===== src/rtl/pcie_tl_pkg.sv =====
// Shared encodings for the transaction-layer VC path: link states, VC count,
// destination field layout and the arbiter's pause-tracking states.
package pcie_tl_pkg;

   localparam int NUM_VC = 4;

   // Destination index is the top DEST_W bits of every word.
   localparam int DEST_W = 2;

   typedef enum logic [3:0] {
      ST_RESET  = 4'b0001,
      ST_INIT   = 4'b0010,
      ST_IDLE   = 4'b0100,
      ST_ACTIVE = 4'b1000
   } link_state_e;

   typedef enum logic {
      PS_RUN  = 1'b0,
      PS_HOLD = 1'b1
   } pause_state_e;

   function automatic logic [NUM_VC-1:0] dest_onehot(input logic [DEST_W-1:0] dest);
      logic [NUM_VC-1:0] oh;
      oh       = '0;
      oh[dest] = 1'b1;
      return oh;
   endfunction

endpackage


===== src/rtl/rr_pick4.sv =====
// Rotating-priority encoder: first asserted req at or after ptr, wrapping mod 4.
module rr_pick4
   import pcie_tl_pkg::*;
(
   input  logic [NUM_VC-1:0] req,
   input  logic [1:0]        ptr,
   output logic [NUM_VC-1:0] gnt,
   output logic [1:0]        gnt_idx
);

   logic       found;
   logic [1:0] idx;

   always_comb begin
      gnt     = '0;
      gnt_idx = ptr;
      found   = 1'b0;
      idx     = ptr;
      for (int k = 0; k < NUM_VC; k++) begin
         idx = ptr + 2'(k);
         if (!found && req[idx]) begin
            found        = 1'b1;
            gnt[idx]     = 1'b1;
            gnt_idx      = idx;
         end
      end
   end

endmodule


===== src/rtl/vc_rr_arbiter.sv =====
// Round-robin VC arbiter: moves one word per cycle from a non-empty input FIFO
// to the output FIFO named by its destination field, throttled by hysteresis.
//
//   pause FSM state | meaning
//   PS_RUN          | arbitration allowed (when link is ACTIVE)
//   PS_HOLD         | an output FIFO hit the high-water mark; wait for low-water
module vc_rr_arbiter
   import pcie_tl_pkg::*;
#(
   parameter int DATA_W = 6,
   parameter int CNT_W  = 3
)(
   input  logic                     clk,
   input  logic                     reset,
   input  logic [3:0]               State,
   input  logic [CNT_W-1:0]         umbral_superior,
   input  logic [CNT_W-1:0]         umbral_inferior,
   input  logic [NUM_VC-1:0]        empty_in,
   input  logic [NUM_VC*DATA_W-1:0] data_in,
   input  logic [NUM_VC*CNT_W-1:0]  out_count,
   output logic [NUM_VC-1:0]        pop,
   output logic [NUM_VC-1:0]        push,
   output logic [DATA_W-1:0]        data_out,
   output logic                     pause,
   output logic [1:0]               grant_ptr
);

   pause_state_e ps_q, ps_d;

   logic [DATA_W-1:0] word  [NUM_VC];
   logic [CNT_W-1:0]  count [NUM_VC];

   logic [NUM_VC-1:0] gnt;
   logic [1:0]        gnt_idx;
   logic              arb_en;
   logic              any_grant;
   logic [DATA_W-1:0] sel_word;
   logic [DEST_W-1:0] sel_dest;
   logic              any_hi;
   logic              all_lo;

   for (genvar i = 0; i < NUM_VC; i++) begin : g_unpack
      assign word[i]  = data_in[i*DATA_W +: DATA_W];
      assign count[i] = out_count[i*CNT_W +: CNT_W];
   end

   rr_pick4 u_pick (
      .req     (~empty_in),
      .ptr     (grant_ptr),
      .gnt     (gnt),
      .gnt_idx (gnt_idx)
   );

   // pop is combinational, so it must be gated by reset directly rather than
   // relying on the registered state.
   assign arb_en    = reset && (State == ST_ACTIVE) && (ps_q == PS_RUN);
   assign pop       = arb_en ? gnt : '0;
   assign any_grant = |pop;
   assign sel_word  = word[gnt_idx];
   assign sel_dest  = sel_word[DATA_W-1 -: DEST_W];
   assign pause     = (ps_q == PS_HOLD);

   always_comb begin
      any_hi = 1'b0;
      all_lo = 1'b1;
      for (int j = 0; j < NUM_VC; j++) begin
         if (count[j] >= umbral_superior) any_hi = 1'b1;
         if (count[j] >  umbral_inferior) all_lo = 1'b0;
      end
   end

   always_comb begin
      ps_d = ps_q;
      case (ps_q)
         PS_RUN:  if (any_hi) ps_d = PS_HOLD;
         PS_HOLD: if (all_lo) ps_d = PS_RUN;
         default: ps_d = PS_RUN;
      endcase
   end

   always_ff @(posedge clk or negedge reset) begin
      if (!reset) begin
         ps_q <= PS_RUN;
      end else begin
         ps_q <= ps_d;
      end
   end

   always_ff @(posedge clk or negedge reset) begin
      if (!reset) begin
         push      <= '0;
         data_out  <= '0;
         grant_ptr <= '0;
      end else if (any_grant) begin
         push      <= dest_onehot(sel_dest);
         data_out  <= sel_word;
         grant_ptr <= gnt_idx + 2'd1;
      end else begin
         push      <= '0;
      end
   end

endmodule


===== config.mk =====
export PLATFORM = asap7
export DESIGN_NAME = vc_rr_arbiter
export DESIGN_NICKNAME = d
export VERILOG_FILES = /design/src/rtl/pcie_tl_pkg.sv /design/src/rtl/rr_pick4.sv /design/src/rtl/vc_rr_arbiter.sv
export SDC_FILE = /design/constraint.sdc
export NUM_CORES = 1
export LEC_CHECK = 0
export ABC_AREA = 1
export ABC_CLOCK_PERIOD_IN_PS = 580
export CAP_MARGIN = 20
export CORE_AREA = 1 1 8.4 8.6
export CORNER = WC
export CTS_CLUSTER_SIZE = 8
export DETAILED_ROUTE_END_ITERATION = 7
export DIE_AREA = 0 0 9.4 9.6
export DONT_BUFFER_PORTS = 1
export PLACE_DENSITY_LB_ADDON = 0.1
export SLEW_MARGIN = 20
export SYNTH_ARGS = -nofsm -noshare
export SYNTH_HDL_FRONTEND = slang
export SYNTH_SLANG_ARGS = --single-unit

===== constraint.sdc =====
# times in ps, capacitances in fF
create_clock -name clk -period 580 [get_ports clk]
set_input_delay 87 -clock clk [delete_from_list [all_inputs] [get_ports clk]]
set_output_delay 87 -clock clk [all_outputs]
set_load 10 [all_outputs]

# After elaboration in Yosys (flattened, before gate mapping)
# Cells that the tools add are included.
[word_totals] output_inout_bits=17 reg_bits=13 elab_cells=92 inputBits=52
[classes] n_eq_ne=1 reduce_logical=14 n_mux=44 magnitude_cmp=19 bitwise_logic=6 addsub=4
[ops] op="$mux 4" count=6
[ops] op="$mux 1" count=22
[ops] op="$lt 2x3->1 const B" count=5
[ops] op="$bmux 6 s2" count=1
[ops] op="$ge 3x3->1" count=4
[ops] op="$gt 3x3->1" count=4
[ops] op="$mux 6" count=2
[ops] op="$or 4x4->4" count=3
[ops] op="$demux 1 s2" count=5
[ops] op="$ge 2x1->1 const B" count=5
[ops] op="$logic_and 1x1->1" count=10
[ops] op="$bmux 1 s2" count=4
[ops] op="$mux 2" count=3
[ops] op="$add 2x1->2 const B" count=2
[ops] op="$add 2x2->2 const B" count=2
[ops] op="$eq 4x4->1 const B" count=1
[ops] op="$not 4->4" count=1
[ops] op="$reduce_or 4->1" count=1
[ops] op="$ge 3x3->1 const B" count=1
[ops] op="$logic_not 1->1" count=3
[ops] op="$not 2->3" count=1
[ops] op="$pmux 1 s2" count=1
[ops] op="$not 1->1" count=1

# Longest topological paths before layout
# Gate-level depths: netlist (run 1).
[logic_depth] ltp_word=22 ltp_mapped=17 depth_no_buf=15

# By module
# Synthesis (run 1) repeated with hierarchy kept, for this count alone.
[unflattened] hier_cells=253 hier_area_um2=28.664
[by_module_without_submodules] module="vc_rr_arbiter" cells_per_inst=178 n_inst=1 area_per_inst_um2=20.514
[by_module_without_submodules] module="rr_pick4" cells_per_inst=75 n_inst=1 area_per_inst_um2=8.150

# Least setup slack after synthesis (run 1)
# OpenSTA, ideal clock, no wires.
[synth_timing] path_kind="reg2reg" start="register grant_ptr[0]" end="register data_out[5]" required_ps=542.0 setup_slack_ps=-9.3 t_arrival_ps=551.4 setup_ps=38.0 stages_incl_launch_ff=13 cell_sequence="DFFASRHQNx1 > BUFx12f > XOR2x2 > OAI21x1 > NAND2x2 > NOR2x2 > NAND2x2 > OAI21x1 > NAND2x2 > NAND2x1 > AOI21x1 > NOR2x2 > OAI21x1"
[synth_between] elab_chain_cells=16 elab_cells_between_ends=56 classes_between="add/sub: 3; order compare: 8; mux: 30; bitwise: 4; reduce/logical: 11"
[synth_lines] item="from (decl)" line="vc_rr_arbiter.sv:25" rtl="output logic [1:0] grant_ptr"
[synth_lines] item="from (signal assigned)" line="vc_rr_arbiter.sv:97" rtl="grant_ptr <= gnt_idx + 2'd1;"
[synth_lines] item="branches (longest 16 deep; another with $lt 2x3->1)"
[synth_lines] item="to (signal assigned)" line="vc_rr_arbiter.sv:96" rtl="data_out <= sel_word;"
[synth_lines] item="to (decl)" line="vc_rr_arbiter.sv:23" rtl="output logic [DATA_W-1:0] data_out,"
# Several ways; the timed one is not identified. The select of a mux whose other input is x is not followed.
# A chain may end at the register's enable or synchronous reset.

# Worst setup path after layout (run 1)
[layout_timing] start="register grant_ptr[0]" end="output pop[0]"
[layout_between] elab_chain_cells=13 elab_cells_between_ends=48 classes_between="add/sub: 3; order compare: 8; mux: 24; bitwise: 3; reduce/logical: 10"
[layout_lines] item="branches (longest 11 deep; another with $lt 2x3->1)"
[layout_lines] item="$mux 4 (*)" line="rr_pick4.sv:21" rtl="if (!found && req[idx]) begin"
[layout_lines] item="$mux 4 (*)" line="vc_rr_arbiter.sv:57" rtl="assign pop = arb_en ? gnt : '0;"
[layout_lines] item="to (decl)" line="vc_rr_arbiter.sv:21" rtl="output logic [NUM_VC-1:0] pop,"
# Every way passes the cells marked *. The select of a mux whose other input is x is not followed.

==> results.yml, run 1 <==
run_status:
  status: "finished with violations"
  violations: "negative setup slack"
synthesis:
  synth_cells: 268
  ys_seq_area_share_pct: 16.0
  synth_area_um2: 30.7
  synth-seq-cells: 13
  async_flop_share_pct: 100
  syn_avg_cell_area_um2: 0.115
  synth_ff_type: "DFFASRHQNx1"
  yosysWarnings: 1
  synth.distinct_cells: 32
setup_path:
  timing.rr.start: "grant_ptr[0]"
  path_max_fanout: 7
  r2r_end: "data_out[4]"
  cp-end-kind: "output port"
  rr_worst_depth: 16
  start_kind: "flip-flop"
  timing_worst_setup_path_type: "flip-flop to output port"
  reg2reg_slack_ps: -16
  critPathRequiredTime_ps: 493
  cp.arrival_ps: 529
cts:
  numCtsBuffers: 3
  clkSinkCount: 13
  cts_root_buffer: "BUFx2"
  cts_tree: "done"
  clockBufferDepth: 2
  insertion_delay_ps: 61
  clk_pin_slew_ps: 39
  htree_levels: 1
global_route:
  grt_pass1_vias: 2454
  grt_overflow_total: 0
  grt_max_degree: 14
  grt_first_pass_wirelength_um: 1060
  grt_use_total_pct: 9.14
finish:
  fin_nets: 398
  area_growth_pct: 29.1
  drive_gt1_share_pct: 35.1
  diodes: 0
  multi_input_area_um2: 23.0
  fin_util_pct: 74.0
  fillCellCount: 268
  regArea_um2: 4.93
power:
  p_clk_share_pct: 3.0
  power_switching_uw: 234
  switching_share_pct: 56.8
  p_comb_share_pct: 90.9
  powerDensity_mw_per_mm2: 10400
  power.leakage_nw: 460
  internal-power_uw: 178
  ir_drop_uv: 2410
  pwr-share-seq_pct: 6.1
sta:
  holdWs_ps: 23.9
  relSlewSlack_pct: 45.3
  fin_crit_ps: 616
  setup_ws_ps: -36.4
  finClkSkew_ps: 4.91
  fin_crit_sh_pct: 106
  finalHoldViolations: 0
  rsz0062_at_grt: "true"
  max_freq_mhz: 1620
  setup_viol: 14
  worstMarginPinSlew_ps: 175
  setup-tns-final_ps: -223
  report.final.slew_viol_count: 0
detailed_routing:
  dr.pass1.iters: 4
  vias: 2555
  viasPerCell: 6.40
  drc: 0
  drtIter0Drc: 47
  wirelength_um: 671
  wl_per_cell_um: 1.68
  ant_nets: 0
die:
  coreArea_um2: 53.5
  die_w_um: 9.40
  die-area_um2: 90.2
  die_y_um: 9.60
  ios: 69
  start_util_pct: 57.4
  rows: 27
placement:
  io_buffers: 0
  hpwl_um: 546
  globalplace.congestion: 0.555
min_path:
  hold_class: "input port to async pin"
run:
  drv_cap: 0
-- critical path, cell delays in order, from the launching register on --
cell	delay (ps)
DFFASRHQNx1	99
BUFx6f	42
BUFx2	33
NAND2x1	18
OAI21x1	29
NAND2x1	35
AOI21x1	26
BUFx6f	36
NAND3x2	21
OAI21x1	23
OAI21x1	24
BUFx3	33
INVx2	10
BUFx6f	32
-- final cells by class --
cell class                      count  area share, %
Multi-Input combinational cell    196           58.1
Timing Repair Buffer               67           17.0
Sequential cell                    13           12.4
Inverter                           52           6.29
Tap cell                           54           3.97
Tie cell                           13           1.43
Clock buffer                        4          0.736
-- worst max path at each step --
stage                     cells past startpoint  slack (ps)    startpoint          end
final                                        13         -36  grant_ptr[0]       pop[0]
after global routing                         10         -55  grant_ptr[1]       pop[0]
after CTS                                    10         -34  grant_ptr[1]       pop[0]
after detailed placement                     16           8  grant_ptr[0]      push[1]
after global placement                       15          15  grant_ptr[0]      push[2]
after floorplan                              12          -9  grant_ptr[0]  data_out[5]
-- power groups by stage --
stage	clock [mW]	sequential [mW]	combinational (mW)
final	0.0123	0.0252	0.375
after global routing	0.0132	0.0255	0.390
after CTS	0.0125	0.0252	0.348
after detailed placement	0	0.0257	0.323
after global placement	0	0.0257	0.319
after floorplan	0	0.0254	0.265
-- logic make-up (layout without fill, tap and decap cells) --
kind of cell           Yosys count  after routing  share of synthesized area [%]
buffers and inverters           58            123                           11.8
XOR/XNOR                         2              2                           1.09
AND/OR/NAND/NOR                122            122                           41.9
flip-flops                      13             13                           16.0
other                            1             13                          0.142
AO/OA/AOI/OAI                   72             72                           29.0
-- registers in the layout, summed over array words and instances (netlist names) --
name and cells:
data_out 6, push 4, grant_ptr 2, pause 1
-- stage by stage --
stage | cells | power, mW | area, um^2 | setup WS [ps]
after floorplan | 280 | 0.290 | 31.3 | -8.72
after global placement | 367 | 0.345 | 35.7 | 15.0
after detailed placement | 367 | 0.348 | 35.7 | 8.44
after CTS | 386 | 0.386 | 37.9 | -34.2
after global routing | 399 | 0.428 | 39.6 | -54.6
final | 399 | 0.412 | 39.6 | -36.4
-- repair_timing --
item                       in CTS  in global routing
hold buffers                    1                  0
gates cloned                    0                  1
setup endpoints to repair       4                 16
pin swaps                      24                 23
hold endpoints to repair       13                  0
setup buffers                  15                 12
gates resized for setup        12                 14
-- cell usage after synthesis, types with 3 or more instances --
master       count  area [um^2]
BUFx12f          3        0.787
OAI21x1         28         3.27
NAND3x1          8         1.28
AND5x1           3        0.350
NAND2x1         47         4.11
OA21x2           3        0.306
NAND2x2         12         1.75
OA211x2          4        0.467
AND2x2           3        0.262
OAI22x1          3        0.437
DFFASRHQNx1     13         4.93
NOR2x1          33         2.89
NOR2x2           8         1.17
AOI22x1          6        0.875
AO221x1          7         1.02
INVx4            3        0.262
INVx1           47         2.06
AOI21x1         19         2.22
-- placed cells by master (no fill, tap or decap), types with 7 or more instances in the layout --
cell type / Yosys / routed
INVx1: 47 / 45
NAND2x1: 47 / 43
BUFx2: 0 / 36
NOR2x1: 33 / 31
OAI21x1: 28 / 28
AOI21x1: 19 / 19
BUFx6f: 2 / 19
NAND2x2: 12 / 16
BUFx3: 1 / 13
DFFASRHQNx1: 13 / 13
TIEHIx1: 1 / 13
NOR2x2: 8 / 10
AO221x1: 7 / 7
-- per-layer routing --
layer,wire length (um),vias up,global-route usage [%]
M1,-,1005,-
M2,224,1344,18.6
M3,314,173,17.9
M4,93,33,4.47
M5,39,0,3.80
M6,0,0,0
M7,0,-,0
No activity file was read; power rests on OpenSTA's default activity.
==> run 2: changes to the inputs <==
==> constraint.sdc (replaced) <==
# times in ps, capacitances in fF
create_clock -name clk -period 580 [get_ports clk]
set_input_delay 87 -clock clk [delete_from_list [all_inputs] [get_ports clk]]
set_output_delay 87 -clock clk [all_outputs]
set_load 1 [all_outputs]
==> results.yml, run 2 (same netlist as run 1, synthesis figures left out) <==
finish:
  regArea_um2: 4.93
  reg.largest.list: "data_out (6), push (4), grant_ptr (2)"
  fin_nets: 386
  fillCellCount: 294
  largest-register: "data_out"
  final_common_cell: "INVx1"
  finalNonFillerCells: 387
  fin_util_pct: 71.4
  area_growth_pct: 24.5
  largest_reg_flops: 6
  diodes: 0
  final_cell_mix: "INVx1, NAND2x1, NOR2x1"
  multi_input_area_um2: 23.1
  drive_gt1_share_pct: 33.6
run:
  drv_cap: 0
power:
  power.leakage_nw: 411
  internal-power_uw: 174
  power_switching_uw: 212
  powerDensity_mw_per_mm2: 10100
  switching_share_pct: 54.9
  ir_drop_uv: 2500
  pwr-share-seq_pct: 6.6
  p_comb_share_pct: 90.3
  fin_total_pwr_uw: 386
  p_clk_share_pct: 3.1
placement:
  io_buffers: 0
  globalplace.congestion: 0.570
  dpl.cell_count: 361
  hpwl_um: 531
  dp_slack_ps: -0.867
global_route:
  grt_overflow_total: 0
  grt_pass1_vias: 2284
  grt_max_degree: 14
  grt_first_pass_wirelength_um: 1010
  grt_use_total_pct: 8.69
sta:
  report.final.slew_viol_count: 0
  setup-tns-final_ps: 0
  fin_crit_ps: 580
  rsz0062_at_grt: "true"
  relSlewSlack_pct: 61.0
  finalHoldViolations: 0
  setup_ws_ps: 0.496
  max_freq_mhz: 1730
  setup_viol: 0
  fin_crit_sh_pct: 99.9
  worstMarginPinSlew_ps: 125
  finClkSkew_ps: 5.38
setup_path:
  reg2reg_slack_ps: 3
  rr_worst_depth: 15
  timing_worst_setup_path_type: "flip-flop to output port"
  cp-end-kind: "output port"
  cp.arrival_ps: 493
  start_kind: "flip-flop"
  critPathRequiredTime_ps: 493
  path_max_fanout: 6
  timing.rr.start: "grant_ptr[0]"
  r2r_end: "data_out[4]"
die:
  die-area_um2: 90.2
  ios: 69
  start_util_pct: 57.4
  die_y_um: 9.60
  rows: 27
  coreArea_um2: 53.5
  die_w_um: 9.40
cts:
  insertion_delay_ps: 61
  cts_root_buffer: "BUFx2"
  clkSinkCount: 13
  cts_tree: "done"
  htree_levels: 1
  numCtsBuffers: 3
  clockBufferDepth: 2
  clk_pin_slew_ps: 37
detailed_routing:
  drc: 0
  dr.pass1.iters: 4
  wl_per_cell_um: 1.63
  ant_nets: 0
  vias: 2444
  wirelength_um: 630
  drtIter0Drc: 48
  viasPerCell: 6.32
run_status:
  status: "finished clean"
min_path:
  hold_class: "input port to async pin"
[run 2: changes by cell type in the layout (fill, tap and decap cells not counted), moves of 4 or more]
cell | previous run | this run
BUFx6f | 19 | 11
BUFx2 | 36 | 30
NAND2x2 | 16 | 23
NAND2x1 | 43 | 36
BUFx3 | 13 | 17
[run 2: area by class of cell]
cell class / count / area share, %
Timing Repair Buffer: 55 / 13.7
Sequential cell: 13 / 12.9
Multi-Input combinational cell: 196 / 60.5
Tap cell: 54 / 4.12
Tie cell: 13 / 1.49
Clock buffer: 4 / 0.763
Inverter: 52 / 6.49
[run 2: metal layers]
layer  part of all wire, %  wire, um  vias to the layer above  global-route usage, %
M4                      13        83                       32                   4.38
M2                      36       224                     1259                   18.9
M1                       -         -                      982                      -
M3                      46       289                      171                   16.2
M5                     5.1        32                        0                   3.07
M6                       0         0                        0                      0
M7                       0         0                        -                      0
[run 2: power groups by stage]
| stage | sequential, mW | combinational, mW | clock [mW] |
|---|---|---|---|
| 2_1_floorplan | 0.0254 | 0.246 | 0 |
| 3_3_place_gp | 0.0259 | 0.291 | 0 |
| 3_5_place_dp | 0.0260 | 0.292 | 0 |
| 4_1_cts | 0.0255 | 0.314 | 0.0120 |
| 5_1_grt | 0.0259 | 0.364 | 0.0127 |
| 6_report | 0.0255 | 0.349 | 0.0119 |
[run 2: worst max path at each step]
stage | startpoint | end | slack (ps) | cells past startpoint
2_1_floorplan | grant_ptr[0] | data_out[5] | -9 | 12
3_3_place_gp | grant_ptr[0] | data_out[1] | 2 | 16
3_5_place_dp | grant_ptr[0] | data_out[2] | -0.9 | 16
4_1_cts | grant_ptr[0] | data_out[4] | -3 | 13
5_1_grt | grant_ptr[0] | pop[0] | -21 | 11
6_report | grant_ptr[0] | pop[1] | 0.5 | 11
[run 2: critical path, stage by stage (launching register included)]
cell	delay, ps
DFFASRHQNx1	105
BUFx6f	43
BUFx6f	29
NAND2x2	22
AOI21x1	25
NOR2x2	33
INVx4	29
AOI21x1	39
BUFx3	39
OAI22x1	18
OAI21x1	27
INVx1	21
[run 2: timing repair]
item	4_1_cts	5_1_grt
pin swaps	15	35
setup buffers	13	8
cloned	1	0
hold endpoints to repair	13	0
gates resized for setup	6	30
endpoints found under the setup margin	7	15
hold buffers	1	0
[run 2: metrics by stage]
stage               instance area (um^2)  hold slack, ps
floorplan                           31.3            58.8
global placement                    34.6            59.5
detailed placement                  34.6            59.2
CTS                                 36.2            25.1
global route                        38.2            23.1
finish                              38.2            24.9
==> run 3: changes to the inputs <==
PLACE_DENSITY_LB_ADDON = 0.2   (was 0.1)
SETUP_SLACK_MARGIN = 10.0   (was unset)
==> results.yml, run 3 (same netlist as run 1, synthesis figures left out) <==
run_status:
  status: "finished clean"
finish:
  drive_gt1_share_pct: 28.0
  fin_util_pct: 67.6
  reg.largest.list: "data_out (6), push (4), grant_ptr (2)"
  fillCellCount: 288
  design_area_um2: 36.2
  largest-register: "data_out"
  area_growth_pct: 17.9
  final_cell_mix: "INVx1, NAND2x1, NOR2x1"
  final_common_cell: "INVx1"
  largest_reg_flops: 6
  diodes: 0
  fin_nets: 367
global_route:
  grt_use_total_pct: 8.39
  grt_first_pass_wirelength_um: 980
  grt_pass1_vias: 2313
  grt_overflow_total: 0
  grt_max_degree: 14
sta:
  report.final.slew_viol_count: 0
  finalHoldViolations: 0
  setup_ws_ps: 4.53
  worstMarginPinSlew_ps: 135
  holdWs_ps: 23.1
  relSlewSlack_pct: 57.8
  max_freq_mhz: 1740
  fin_crit_sh_pct: 99.2
  setup_viol: 0
  finClkSkew_ps: 5.56
  rsz0062_at_grt: "true"
  fin_crit_ps: 575
detailed_routing:
  wl_per_cell_um: 1.60
  ant_nets: 0
  drtIter0Drc: 56
  dr.pass1.iters: 4
  drc: 0
  viasPerCell: 6.27
  wirelength_um: 590
  vias: 2309
placement:
  placed_area_um2: 33.0
  hpwl_um: 505
  io_buffers: 0
  dp_slack_ps: -7.56
  globalplace.congestion: 0.528
power:
  switching_share_pct: 56.9
  fin_total_pwr_uw: 352
  ir_drop_uv: 2940
  p_comb_share_pct: 89.5
  power.leakage_nw: 374
  power_switching_uw: 200
  pwr-share-seq_pct: 7.0
  powerDensity_mw_per_mm2: 9720
  internal-power_uw: 151
  p_clk_share_pct: 3.5
setup_path:
  timing_worst_setup_path_type: "flip-flop to flip-flop"
  cp.arrival_ps: 608
  path_max_fanout: 6
  critPathRequiredTime_ps: 613
  start_kind: "flip-flop"
  cp-end-kind: "flip-flop"
cts:
  clk_pin_slew_ps: 41
  clkSinkCount: 13
  cts_root_buffer: "BUFx2"
  clockBufferDepth: 2
  insertion_delay_ps: 62
  numCtsBuffers: 3
  htree_levels: 1
  cts_tree: "done"
run:
  drv_cap: 0
die:
  ios: 69
  die-area_um2: 90.2
  die_w_um: 9.40
  start_util_pct: 57.4
  die_y_um: 9.60
  rows: 27
  coreArea_um2: 53.5
min_path:
  hold_class: "input port to async pin"
-- run 3: cell count changes in the layout (fill, tap and decap cells not counted), moves of 2 or more --
| cell | previous run | this run |
|---|---|---|
| AND3x2 | 0 | 2 |
| NAND2x1 | 36 | 43 |
| BUFx2 | 30 | 21 |
| NAND2x2 | 23 | 16 |
| AND3x1 | 2 | 0 |
| BUFx3 | 17 | 9 |
-- run 3: power groups by stage --
stage | clock (mW) | sequential [mW] | combinational (mW)
3_5_place_dp | 0 | 0.0248 | 0.271
6_report | 0.0125 | 0.0245 | 0.315
5_1_grt | 0.0132 | 0.0247 | 0.331
2_1_floorplan | 0 | 0.0254 | 0.246
4_1_cts | 0.0124 | 0.0245 | 0.301
3_3_place_gp | 0 | 0.0248 | 0.269
-- run 3: layout make-up --
type / count / area, um^2 / share of cell area [%]
multi-input combinational: 196 / 22.9 / 63.2
sequential: 13 / 4.93 / 13.6
timing repair buffer: 36 / 3.48 / 9.63
inverter: 52 / 2.48 / 6.85
tap: 54 / 1.57 / 4.35
tie: 13 / 0.569 / 1.57
clock buffer: 4 / 0.292 / 0.805
-- run 3: critical path, cell delays in order, from the launching register on --
cell,delay (ps)
DFFASRHQNx1,108
BUFx6f,43
INVx4,21
NAND2x1,23
AOI21x1,29
NOR2x2,34
BUFx2,39
AOI211x1,32
BUFx3,37
OAI21x1,22
BUFx3,45
NAND3x2,25
NAND2x1,19
NOR2x1,18
OAI21x1,26
NOR2x1,20
-- run 3: worst paths after layout --
path / startpoint / to / slack [ps] / cells after the start
worst min register to register: data_out[0] / data_out[0] / 110 / 3
worst min-delay path: reset / data_out[3] / 23 / 1
min in group clk: data_in[9] / data_out[3] / 52 / 4
max in group asynchronous: reset / push[1] / 527 / 1
worst max register to register: grant_ptr[0] / push[2] / 5 / 15
worst max-delay path: grant_ptr[0] / push[2] / 5 / 15
-- run 3: metal layers --
layer,wire length (um),global-route usage (%),part of all wire [%]
M5,42,3.75,7.1
M4,64,2.37,11
M2,199,17.6,34
M6,0,0,0
M3,284,17.1,48
M7,0,0,0
-- run 3: per-stage QoR --
| stage | cells | TNS, ps |
|---|---|---|
| 2_1_floorplan | 280 | -27.8 |
| 3_3_place_gp | 342 | -0.944 |
| 3_5_place_dp | 342 | -24.4 |
| 4_1_cts | 361 | 0 |
| 5_1_grt | 368 | -161 |
| 6_report | 368 | 0 |
-- run 3: repair_timing --
action                                  CTS  global route
endpoints found under the hold margin    13             0
cloned                                    1             0
endpoints found under the setup margin   13            15
hold buffers                              1             0
pin swaps                                12            19
gates resized for setup                  13             7
setup buffers                            13             7
